File: config.mk
export PLATFORM = ihp-sg13g2
export DESIGN_NAME = regfile_scoreboard_flat
export DESIGN_NICKNAME = d
export VERILOG_FILES = /design/src/rtl/regfile_scoreboard_if.sv /design/src/rtl/regfile_scoreboard.sv /design/src/flat_wrapper.sv
export SDC_FILE = /design/constraint.sdc
export NUM_CORES = 2
export LEC_CHECK = 0
export BUFFER_PORTS_ARGS = -buffer_cell sg13g2_buf_2
export CORE_MARGIN = 25
export CORE_UTILIZATION = 62
export CTS_BUF_LIST = sg13g2_buf_4
export DETAILED_ROUTE_END_ITERATION = 8
export PLACE_DENSITY = 0.82
export SETUP_SLACK_MARGIN = 0.02
export SLEW_MARGIN = 20
export SYNTH_ARGS = -nofsm -noshare
export SYNTH_HDL_FRONTEND = slang
export SYNTH_SLANG_ARGS = --single-unit
File: constraint.sdc
create_clock -name clk -period 46.2 [get_ports clk]
set_clock_uncertainty 0.1 [all_clocks]
set_input_delay 11.55 -clock clk [delete_from_list [all_inputs] [get_ports clk]]
set_output_delay 11.55 -clock clk [all_outputs]
set_load 0.01 [all_outputs]
File: src/rtl/regfile_scoreboard_if.sv
// Decode/writeback bus of the register-file scoreboard.
// The core drives it as master; the register file is the slave.
interface regfile_scoreboard_if #(
    parameter int ADDRESS_WIDTH = 5,
    parameter int DATA_WIDTH    = 32,
    parameter int NUM_READ      = 2
);
    // decode side: read addresses and issued destination
    logic [NUM_READ*ADDRESS_WIDTH-1:0] ad_r;
    logic [NUM_READ*DATA_WIDTH-1:0]    rd;
    logic [NUM_READ-1:0]               rd_busy;
    logic                              issue_en;
    logic [ADDRESS_WIDTH-1:0]          issue_ad;
    // writeback side
    logic                              we3;
    logic [ADDRESS_WIDTH-1:0]          ad3;
    logic [DATA_WIDTH-1:0]             wd3;
    // observation
    logic [DATA_WIDTH-1:0]             a0;
    logic [ADDRESS_WIDTH-1:0]          pending_count;

    modport master (
        output ad_r, issue_en, issue_ad, we3, ad3, wd3,
        input  rd, rd_busy, a0, pending_count
    );

    modport slave (
        input  ad_r, issue_en, issue_ad, we3, ad3, wd3,
        output rd, rd_busy, a0, pending_count
    );
endinterface

File: src/rtl/regfile_scoreboard.sv
// Multi-port register file with hardwired-zero x0, optional writeback
// bypass and a per-register busy scoreboard for RAW hazard detection.
module regfile_scoreboard #(
    parameter int ADDRESS_WIDTH = 5,
    parameter int DATA_WIDTH    = 32,
    parameter int NUM_READ      = 2,
    parameter bit BYPASS        = 1'b1,
    parameter int DEBUG_REG     = 10
) (
    input logic                clk,
    input logic                rst,
    regfile_scoreboard_if.slave bus
);
    localparam int DEPTH = 2 ** ADDRESS_WIDTH;
    localparam logic [ADDRESS_WIDTH-1:0] DBG_IDX = ADDRESS_WIDTH'(DEBUG_REG);

    logic [DATA_WIDTH-1:0]    regs [DEPTH];
    logic [DEPTH-1:0]         busy;
    logic [DEPTH-1:0]         busy_next;
    logic [ADDRESS_WIDTH-1:0] count_next;
    logic [ADDRESS_WIDTH-1:0] count_q;

    logic [ADDRESS_WIDTH-1:0]       read_addr [NUM_READ];
    logic [NUM_READ*DATA_WIDTH-1:0] rd_int;
    logic [NUM_READ-1:0]            rd_busy_int;

    logic write_hit;
    logic issue_hit;

    assign write_hit = bus.we3 && (bus.ad3 != '0);
    assign issue_hit = bus.issue_en && (bus.issue_ad != '0);

    for (genvar g = 0; g < NUM_READ; g++) begin : g_addr
        assign read_addr[g] = bus.ad_r[g*ADDRESS_WIDTH +: ADDRESS_WIDTH];
    end

    // Data storage: writeback updates one register; x0 is never written.
    // NOTE: the whole array is cleared on reset because the architecture
    // promises every register reads 0 immediately after rst, not just x0.
    always_ff @(posedge clk or posedge rst) begin
        if (rst) begin
            for (int i = 0; i < DEPTH; i++) begin
                regs[i] <= '0;
            end
        end else if (write_hit) begin
            // NOTE: non-blocking so every flop samples pre-edge values.
            regs[bus.ad3] <= bus.wd3;
        end
    end

    // Next scoreboard state: a write retires its producer, then an issue
    // to the same address marks it busy again (new producer wins).
    always_comb begin
        // NOTE: default first so no path leaves busy_next unassigned (latch).
        busy_next = busy;
        if (write_hit) begin
            busy_next[bus.ad3] = 1'b0;
        end
        if (issue_hit) begin
            busy_next[bus.issue_ad] = 1'b1;
        end
        busy_next[0] = 1'b0;
    end

    // Population count of the next scoreboard, registered alongside it.
    always_comb begin
        count_next = '0;
        for (int i = 1; i < DEPTH; i++) begin
            count_next = count_next + ADDRESS_WIDTH'(busy_next[i]);
        end
    end

    // Scoreboard and pending counter registers.
    always_ff @(posedge clk or posedge rst) begin
        if (rst) begin
            busy    <= '0;
            count_q <= '0;
        end else begin
            busy    <= busy_next;
            count_q <= count_next;
        end
    end

    // Combinational read ports with x0 masking and optional bypass.
    always_comb begin
        rd_int      = '0;
        rd_busy_int = '0;
        for (int i = 0; i < NUM_READ; i++) begin
            if (read_addr[i] == '0) begin
                rd_int[i*DATA_WIDTH +: DATA_WIDTH] = '0;
                rd_busy_int[i]                     = 1'b0;
            end else if (BYPASS && write_hit && (bus.ad3 == read_addr[i])) begin
                rd_int[i*DATA_WIDTH +: DATA_WIDTH] = bus.wd3;
                rd_busy_int[i]                     = 1'b0;
            end else begin
                rd_int[i*DATA_WIDTH +: DATA_WIDTH] = regs[read_addr[i]];
                rd_busy_int[i]                     = busy[read_addr[i]];
            end
        end
    end

    assign bus.rd            = rd_int;
    assign bus.rd_busy       = rd_busy_int;
    // Debug view is architectural state only; x0 stays 0 so DEBUG_REG=0 is constant 0.
    assign bus.a0            = regs[DBG_IDX];
    assign bus.pending_count = count_q;

endmodule

File: src/flat_wrapper.sv
// flat-port wrapper written by rule: the top's interface ports become plain ports
module regfile_scoreboard_flat 
#(
    parameter int ADDRESS_WIDTH = 5,
    parameter int DATA_WIDTH    = 32,
    parameter int NUM_READ      = 2,
    parameter bit BYPASS        = 1'b1,
    parameter int DEBUG_REG     = 10
)
  (clk, rst, bus_ad_r, bus_issue_en, bus_issue_ad, bus_we3, bus_ad3, bus_wd3, bus_rd, bus_rd_busy, bus_a0, bus_pending_count);
  regfile_scoreboard_if #(.ADDRESS_WIDTH(ADDRESS_WIDTH), .DATA_WIDTH(DATA_WIDTH), .NUM_READ(NUM_READ)) bus_i ();
  input logic clk;
  input logic rst;
  input wire logic [$bits(bus_i.ad_r)-1:0] bus_ad_r;
  input wire logic [$bits(bus_i.issue_en)-1:0] bus_issue_en;
  input wire logic [$bits(bus_i.issue_ad)-1:0] bus_issue_ad;
  input wire logic [$bits(bus_i.we3)-1:0] bus_we3;
  input wire logic [$bits(bus_i.ad3)-1:0] bus_ad3;
  input wire logic [$bits(bus_i.wd3)-1:0] bus_wd3;
  output wire logic [$bits(bus_i.rd)-1:0] bus_rd;
  output wire logic [$bits(bus_i.rd_busy)-1:0] bus_rd_busy;
  output wire logic [$bits(bus_i.a0)-1:0] bus_a0;
  output wire logic [$bits(bus_i.pending_count)-1:0] bus_pending_count;
  assign bus_i.ad_r = bus_ad_r;
  assign bus_i.issue_en = bus_issue_en;
  assign bus_i.issue_ad = bus_issue_ad;
  assign bus_i.we3 = bus_we3;
  assign bus_i.ad3 = bus_ad3;
  assign bus_i.wd3 = bus_wd3;
  assign bus_rd = bus_i.rd;
  assign bus_rd_busy = bus_i.rd_busy;
  assign bus_a0 = bus_i.a0;
  assign bus_pending_count = bus_i.pending_count;
  regfile_scoreboard #(.ADDRESS_WIDTH(ADDRESS_WIDTH), .DATA_WIDTH(DATA_WIDTH), .NUM_READ(NUM_READ), .BYPASS(BYPASS), .DEBUG_REG(DEBUG_REG)) u_core (.clk(clk), .rst(rst), .bus(bus_i));
endmodule
File: ihp-sg13g2_excerpts/config.mk
# Excerpt of ihp-sg13g2/config.mk
# The design's config.mk overrides what is set with ?=.
export DONT_USE_CELLS += \
sg13g2_lgcp_1 \
sg13g2_sighold \
sg13g2_slgcp_1 \
sg13g2_dfrbp_2
export IO_PLACER_V ?= Metal2
export IO_PLACER_H ?= Metal3
export MIN_ROUTING_LAYER    ?= Metal2
export MAX_ROUTING_LAYER    ?= Metal5
File: ihp-sg13g2_excerpts/tech.lef
# Excerpt of ihp-sg13g2/lef/sg13g2_tech.lef
LAYER Metal2
  TYPE ROUTING ;
  DIRECTION VERTICAL ;
  PITCH 0.48 ;
  WIDTH 0.20 ;
END Metal2
LAYER Metal3
  TYPE ROUTING ;
  DIRECTION HORIZONTAL ;
  PITCH 0.42 ;
  WIDTH 0.20 ;
END Metal3
LAYER Metal4
  TYPE ROUTING ;
  DIRECTION VERTICAL ;
  PITCH 0.48 ;
  WIDTH 0.20 ;
END Metal4
LAYER Metal5
  TYPE ROUTING ;
  DIRECTION HORIZONTAL ;
  PITCH 0.42 ;
  WIDTH 0.20 ;
END Metal5
# Excerpt of ihp-sg13g2/lef/sg13g2_stdcell.lef
SITE CoreSite
  CLASS CORE ;
  SIZE 0.48 BY 3.78 ;
END CoreSite
File: ihp-sg13g2_excerpts/setRC.tcl
# Excerpt of ihp-sg13g2/setRC.tcl
# Resistance in kohm and capacitance in pF, per um of wire. Final timing uses extracted values instead.
set_layer_rc -layer Metal2 -resistance 2.53519E-03 -capacitance 1.69121E-04
set_layer_rc -layer Metal3 -resistance 1.54329E-03 -capacitance 1.82832E-04
set_layer_rc -layer Metal4 -resistance 6.31424E-04 -capacitance 1.66454E-04
set_layer_rc -layer Metal5 -resistance 6.84051E-04 -capacitance 8.57431E-05
set_wire_rc -signal -resistance 2.07259E-03 -capacitance 1.73072E-04
set_wire_rc -clock -resistance 2.48603E-03 -capacitance 1.44812E-04
File: ihp-sg13g2_excerpts/cells.lib
/* Parts of the Liberty data used for synthesis and timing (excerpt, values as in the source). It
   holds, for a selection of cell families, the type with the most total area after synthesis. It
   also covers part of the worst setup path after synthesis. Some of that path's arcs have their
   delay table, with only the index points near the path's slews and loads. Of an arc's conditions,
   only those that set its delay on the path are kept. Everything else is left out. */
/* ihp-sg13g2/lib/sg13g2_stdcell_typ_1p20V_25C.lib */
library (sg13g2_stdcell_typ_1p20V_25C) {
  delay_model : table_lookup;
  capacitive_load_unit (1,pf);
  leakage_power_unit : "1pW";
  time_unit : "1ns";
  voltage_unit : "1V";
  input_threshold_pct_fall : 50;
  input_threshold_pct_rise : 50;
  nom_temperature : 25;
  nom_voltage : 1.2;
  output_threshold_pct_fall : 50;
  output_threshold_pct_rise : 50;
  slew_lower_threshold_pct_fall : 20;
  slew_lower_threshold_pct_rise : 20;
  slew_upper_threshold_pct_fall : 80;
  slew_upper_threshold_pct_rise : 80;
  operating_conditions (sg13g2_stdcell_typ_1p20V_25C) {
    process : 1;
    temperature : 25;
    voltage : 1.2;
  }
  lu_table_template (TIMING_DELAY_7x7ds1) {
    variable_1 : input_net_transition;
    variable_2 : total_output_net_capacitance;
  }
  cell (sg13g2_buf_1) {
    area : 7.2576;
    cell_leakage_power : 110.317;
    pin (X) {
      direction : "output";
      function : "A";
      max_capacitance : 0.3;
      timing () {
        related_pin : "A";
        timing_sense : positive_unate;
        timing_type : combinational;
        cell_rise (TIMING_DELAY_7x7ds1) {
          index_1 ("0.0186, 0.0966, 0.174, 0.3294, 0.6408");
          index_2 ("0.001, 0.0234, 0.039, 0.0648, 0.108, 0.18");
          values ( \
            "0.0497009, 0.115315, 0.158891, 0.230819, 0.350969, 0.551218", \
            "0.0829743, 0.149228, 0.192875, 0.26469, 0.385024, 0.585176", \
            "0.103788, 0.170779, 0.214343, 0.286279, 0.406452, 0.606907", \
            "0.132908, 0.202704, 0.246186, 0.317797, 0.437829, 0.63809", \
            "0.172056, 0.249008, 0.292117, 0.363637, 0.483223, 0.683356" \
          );
        }
      }
    }
    pin (A) {
      direction : "input";
      capacitance : 0.00226339;
    }
  }
  cell (sg13g2_dfrbpq_1) {
    area : 48.9888;
    cell_leakage_power : 510.516;
    pin (Q) {
      direction : "output";
      function : "IQ";
      max_capacitance : 0.3;
    }
    pin (CLK) {
      direction : "input";
      capacitance : 0.00276968;
    }
    pin (D) {
      direction : "input";
      capacitance : 0.00141962;
    }
    pin (RESET_B) {
      direction : "input";
      capacitance : 0.00508666;
    }
    ff (IQ,IQN) {
      clear : "RESET_B'";
      clocked_on : "CLK";
      next_state : "D";
    }
  }
  cell (sg13g2_mux4_1) {
    area : 38.1024;
    cell_leakage_power : 464.975;
    pin (X) {
      direction : "output";
      function : "(A0*(!S0*!S1))+(A1*(S0*!S1))+(A2*(!S0*S1))+(A3*(S0*S1))";
      max_capacitance : 0.3;
      timing () {
        related_pin : "S0";
        timing_sense : negative_unate;
        timing_type : combinational;
        when : "(A2 * !A3 * S1)";
        cell_fall (TIMING_DELAY_7x7ds1) {
          index_1 ("0.0966, 0.174, 0.3294, 0.6408");
          index_2 ("0.001, 0.0234");
          values ( \
            "0.234428, 0.315231", \
            "0.259685, 0.3404", \
            "0.296848, 0.377372", \
            "0.352369, 0.433161" \
          );
        }
      }
    }
    pin (A0) {
      direction : "input";
      capacitance : 0.0027824;
    }
    pin (A1) {
      direction : "input";
      capacitance : 0.00275974;
    }
    pin (A2) {
      direction : "input";
      capacitance : 0.00278105;
    }
    pin (A3) {
      direction : "input";
      capacitance : 0.00284281;
    }
    pin (S0) {
      direction : "input";
      capacitance : 0.00824878;
    }
    pin (S1) {
      direction : "input";
      capacitance : 0.00501805;
    }
  }
  cell (sg13g2_o21ai_1) {
    area : 9.072;
    pin (Y) {
      direction : "output";
      function : "!((A1+A2)*B1)";
      max_capacitance : 0.3;
      timing () {
        related_pin : "A2";
        timing_sense : negative_unate;
        timing_type : combinational;
        cell_rise (TIMING_DELAY_7x7ds1) {
          index_1 ("0.0186, 0.0966");
          index_2 ("0.001, 0.0234, 0.039");
          values ( \
            "0.0584838, 0.216364, 0.323736", \
            "0.0878974, 0.251992, 0.359716" \
          );
        }
        cell_fall (TIMING_DELAY_7x7ds1) {
          index_1 ("0.0186, 0.0966");
          index_2 ("0.001, 0.0234, 0.039");
          values ( \
            "0.0393224, 0.133673, 0.19786", \
            "0.0625656, 0.168741, 0.233757" \
          );
        }
      }
    }
    pin (A1) {
      direction : "input";
      capacitance : 0.00337155;
    }
    pin (A2) {
      direction : "input";
      capacitance : 0.0033406;
    }
    pin (B1) {
      direction : "input";
      capacitance : 0.00320963;
    }
  }
}
; Yosys cells after proc, flatten, opt, wreduce, memory -nomap -nowiden
; Cells that the tools add are included.
[totals]
regBits = 1060
inputBits = 56
elab_cells = 120
[classes]
n_addsub = 30
magnitude_cmp = 10
n_eq_ne = 2
muxes = 27
bitwise_logic = 6
reduce_logical = 11
[ops]
columns = cell, count
row1 = $bwmux 1024, 1
row2 = $mux 32, 11
row3 = $bmux 32 s5, 2
row4 = $demux 32 s5, 1
row5 = $add 5x1->5, 29
row6 = $and 32x32->32, 1
row7 = $not 32->32, 1
row8 = $or 32x32->32, 1
row9 = $lt 5x6->1 const B, 4
row10 = $ge 6x6->1 const B, 3
row11 = $not 5->6, 3
row12 = $bmux 1 s5, 2
row13 = $demux 1 s5, 2
row14 = $eq 5x5->1, 2
row15 = $ge 5x1->1 const B, 2
row16 = $logic_not 5->1, 2
row17 = $reduce_bool 5->1, 2
row18 = $mux 1, 8
row19 = $logic_and 1x1->1, 7
row20 = $lt 6x1->1 const B, 1
row21 = $add 1x1->2, 1

; Depth between registers and ports, before layout
[depth]
depth_word = 39
mapped_depth = 24
mapped_depth_nobuf = 16

; Worst setup path before layout
; No wires, ideal clock.
[synth_path]
path_type = in2out
from = input port bus_ad_r[0]
to = output port bus_rd[23]
t_arrival_ns = 13.219
required_time_ns = 34.550
setup_slack_ns = 21.331
stages = 8
path_cell_list = buf_1 > buf_1 > buf_1 > buf_1 > buf_1 > mux4_1 > o21ai_1 > o21ai_1
[synth_between]
elab_chain_cells = 6
word_cells_on_any_way = 9
classes_between = eq/ne (1) / mux (5) / bitwise (1) / reduce/logical (2)
[synth_lines]
columns = item, line
row1 = start: declaration, flat_wrapper.sv:14  ; input wire logic [$bits(bus_i.ad_r)-1:0] bus_ad_r;
row2 = $not 5->6 (not written as such), regfile_scoreboard.sv:96  ; rd_int[i*DATA_WIDTH +: DATA_WIDTH] = regs[read_addr[i]];
row3 = $bmux 32 s5, regfile_scoreboard.sv:96
row4 = $mux 32 (not written as such) (2 in series), regfile_scoreboard.sv:96
row5 = $mux 32, regfile_scoreboard.sv:92  ; end else if (BYPASS && write_hit && (bus.ad3 == read_addr[i])) begin
row6 = $mux 32 *, regfile_scoreboard.sv:89  ; if (read_addr[i] == '0) begin
row7 = end: declaration, flat_wrapper.sv:20  ; output wire logic [$bits(bus_i.rd)-1:0] bus_rd;
; Mark *: on every way between the ends. The rest lies on a longest branch, timed or not. The select of a mux whose other input is x is not followed.

; Worst setup path after layout
[layout_path]
from = input port bus_ad_r[2]
to = output port bus_rd[15]
; The elaborated chain is that of the path after synthesis.

; The excerpt's cells in the synthesized netlist
[synth_cells_by_type]
columns = cell_type, count, area_um2
row1 = dfrbpq_1, 1028, 50360.5
row2 = mux4_1, 558, 21261.1
row3 = buf_1, 491, 3563.5
row4 = o21ai_1, 167, 1515.0
row5 = types not in the excerpt (32), 1854, 27045.8
row6 = all cells, 4098, 103745.9

; Worst setup path after synthesis, arc by arc
; No wires, ideal clock.
[synth_launch]
path_type = in2out
port_arrival_ns = 11.5500
[synth_arcs]
columns = cell_type, arc, edge_in_out, in_slew_ns, fanout, load_pF, cell_delay_ns
row1 = buf_1, A to X, rise to rise, 0.0000, 7, 0.0168, 0.0878
row2 = buf_1, A to X, rise to rise, 0.0770, 9, 0.0508, 0.2172
row3 = buf_1, A to X, rise to rise, 0.2143, 10, 0.0832, 0.3457
row4 = buf_1, A to X, rise to rise, 0.3455, 10, 0.0356, 0.2390
row5 = buf_1, A to X, rise to rise, 0.1544, 10, 0.0710, 0.2981
row6 = mux4_1, S0 to X, rise to fall, 0.2961, 1, 0.0032, 0.2966
row7 = o21ai_1, A2 to Y, fall to rise, 0.0440, 1, 0.0035, 0.0861
row8 = o21ai_1, A2 to Y, rise to fall, 0.0780, 1, 0.0100, 0.0986
[synth_path_end]
t_arrival_ns = 13.2190
required_time_ns = 34.5500
setup_slack_ns = 21.3310

==> results.yml <==
placement:
  hpwlAfterDp_mm: 174
  port_buffers: 158
  gp_congestion: 0.535
clock_network:
  clock_path_buffers: 4
  cts_tree: "done"
  cts_hold_buf: 0
  h-tree-depth: 5
  root_buffer: "buf_4"
  cts_setup_buffers: 0
  clkLatencyLatePin_ps: 660
  numCtsBuffers: 222
  cts_resized: 0
  clock_sinks: 1028
  clkTransAtPathRegs_ps: 50
synth:
  synthXorXnorAreaFrac: 0.00895
  synth.area.top_cells: "dfrbpq_1 49%, mux4_1 20%, mux2_1 19%, buf_1 3.4%, o21ai_1 1.5%"
  yosys.area_share.simple: 0.0326
  synth.mux.area_fraction: 0.392
  synth.top_cell.area_share: 0.485
  synth-seq-cells: 1028
  ys_seq_area_frac: 0.485
  synthCells: 4098
  yosysTopAreaCell: "dfrbpq_1"
  avgSynthCellArea_um2: 25.3
  netlist_area_um2: 104000
  synth_cell_type_count: 36
  synth_warnings: 1
  synth_comb_area_leader: "multiplexers"
  synth_nets: 4154
  synth_compound_area_frac: 0.0332
status:
  status: "complete, but fails checks"
  violations: "fanout limit"
job:
  cap_viol_max_count: 0
critical_path:
  r2r_start: "u_core.busy[2]"
  worstPathArrival_ps: 14660
  ff2ff_path_depth: 14
  crit_path_end_kind: "output port"
  reg2reg_slack_ps: 43170
  r2r_end: "u_core.bus.pending_count[3]"
  cp-startpoint: "bus_ad_r[2]"
  crit_path_end: "bus_rd[15]"
  cp.required_ps: 34550
  crit_type: "in -> out"
  cp-start-kind: "input port"
  path_max_fanout: 8
global_routing:
  grt_pass1_vias: 39200
  antenna_found_initial: 1
  gr-usage-metal2: 0.318
  groute.usage.overall: 0.138
  use_metal4: 0.00682
  top_usage_layer: "Metal2"
  grt_start_max_net_pins: 17
  overflow: 0
  grt_first_pass_wirelength_mm: 332
  gr-usage-metal3: 0.233
timing:
  fin_setup_tns_ps: 0
  fanout_violations: 1
  tightest_slew_ps: 1210
  relSlewSlack: 0.518
  fmax_mhz: 38.0
  rsz0062_at_grt: "false"
  setup_violations: 0
  maxSlewViolCount: 0
  finalCritPeriodShare: 0.569
  holdWs_ps: 233
  hold_viol: 0
  fin_crit_ps: 26310
drt:
  wl_mm: 231
  dr.first_iter.drc_count: 2747
  ant_nets: 0
  drt_first_pass_iters: 5
  routed-via-count: 38300
  via_per_inst: 8.05
  avgRoutedWirePerCell_um: 48.5
  drcViolationCount: 0
layout:
  diodes: 0
  area_growth_pct: 6.00
  layout.nets: 4700
  layout-drive-gt1-share: 0.0936
  fillCellCount: 6863
power:
  p_int_mw: 1.94
  clkPwrFrac: 0.168
  seqPwrFrac: 0.603
  ir_drop_v: 0.00121
  p_sw_frac: 0.234
  power_density_nw_per_um2: 23.1
  switchingPower_uw: 596
  cellLeakagePower_nw: 4270
  comb_power_share: 0.230
floorplan:
  die_h_um: 459
  initial_core_util: 0.628
  die_w_um: 459
  taps: 0
  dieArea_um2: 211000
  core-area_um2: 165000
  pin_count: 159
  row_count: 107
worst_hold_path:
  hold_start: "u_core.regs[48]"
  hold_path_class: "reg -> reg"
==> stage by stage <==
step,cell area (um^2),instances,util,setup slack (ps),total power [mW]
floorplan,104000,4098,-,17130,2.07
global placement,106000,4420,0.641,20000,2.10
detailed placement,106000,4420,0.641,19960,2.12
CTS,110000,4755,0.666,19940,2.52
global route,110000,4755,0.666,19720,2.62
finish,110000,4755,0.666,19890,2.54
==> flip-flops by register name, indices dropped and copies added, names as in the netlist <==
register / count
u_core.regs: 960
u_core.bus.a0: 32
u_core.busy: 31
u_core.bus.pending_count: 5
==> worst max-delay path: stages <==
cell and delay (ps):
buf_2 80, buf_1 250, buf_1 290, buf_1 300, buf_1 320, buf_1 320
buf_1 360, buf_1 330, mux4_1 300, nand2b_1 50, nand3_1 80, o21ai_1 80
nor3_1 70, a21oi_1 90, o21ai_1 80, buf_2 110
==> synth_stat cells, drive strengths merged <==
library cell,number
or2,5
a22oi,87
o21ai,167
nor4,8
nand2,114
nand3,42
inv,86
dfrbpq,1028
a21oi,60
buf,554
nand2b,77
a21o,6
and3,2
xnor2,52
or3,2
mux2,1071
nor2b,29
nor3,32
and2,18
xor2,12
nor2,54
a221oi,24
mux4,558
nand3b,2
nand4,6
and4,2
==> power groups by stage <==
stage / Clock (mW) / Sequential, mW / Combinational [mW]
floorplan: 0 / 1.59 / 0.472
global placement: 0 / 1.54 / 0.562
detailed placement: 0 / 1.54 / 0.575
CTS: 0.416 / 1.53 / 0.579
global route: 0.452 / 1.54 / 0.629
finish: 0.427 / 1.53 / 0.584
==> worst min-delay path by stage <==
| stage | cells past startpoint | end |
|---|---|---|
| floorplan | 1 | u_core.regs[318] |
| global placement | 1 | u_core.regs[808] |
| detailed placement | 1 | u_core.regs[171] |
| CTS | 1 | u_core.regs[234] |
| global route | 1 | u_core.regs[435] |
| finish | 1 | u_core.regs[48] |
==> cell families (layout without fill, tap and decap cells) <==
logic type      count (synthesis)  count (layout)
simple gates                  393             393
compound gates                344             344
buf+inv                       640            1297
xor+xnor                       64              64
flops                        1028            1028
mux                          1629            1629
==> cell type report <==
| type | instances | area, um^2 | area share |
|---|---|---|---|
| clock buffer | 235 | 3410 | 0.0310 |
| inverter | 86 | 468 | 0.00426 |
| timing repair buffer | 876 | 6640 | 0.0604 |
| clock inverter | 100 | 631 | 0.00574 |
| sequential | 1028 | 50400 | 0.458 |
| multi-input combinational | 2430 | 48500 | 0.441 |
==> cells in the final DEF, fill, tap and decap left out, types with 52 or more instances in the layout <==
master    Yosys  layout
mux2_1     1071    1071
dfrbpq_1   1028    1028
buf_1       491     718
mux4_1      558     558
buf_4        21     235
o21ai_1     167     167
buf_2        30     158
inv_1        86     152
nand2_1     113     113
a22oi_1      87      87
nand2b_1     77      77
a21oi_1      57      57
xnor2_1      52      52
==> routing by layer <==
metal,share of wire,routed length [um],vias to the layer above
Metal1,-,-,18000
Metal2,0.48,111000,19000
Metal3,0.47,108000,1223
Metal4,0.042,9670,41
Metal5,0.0042,968,-
(Power assumes the default switching activity.)
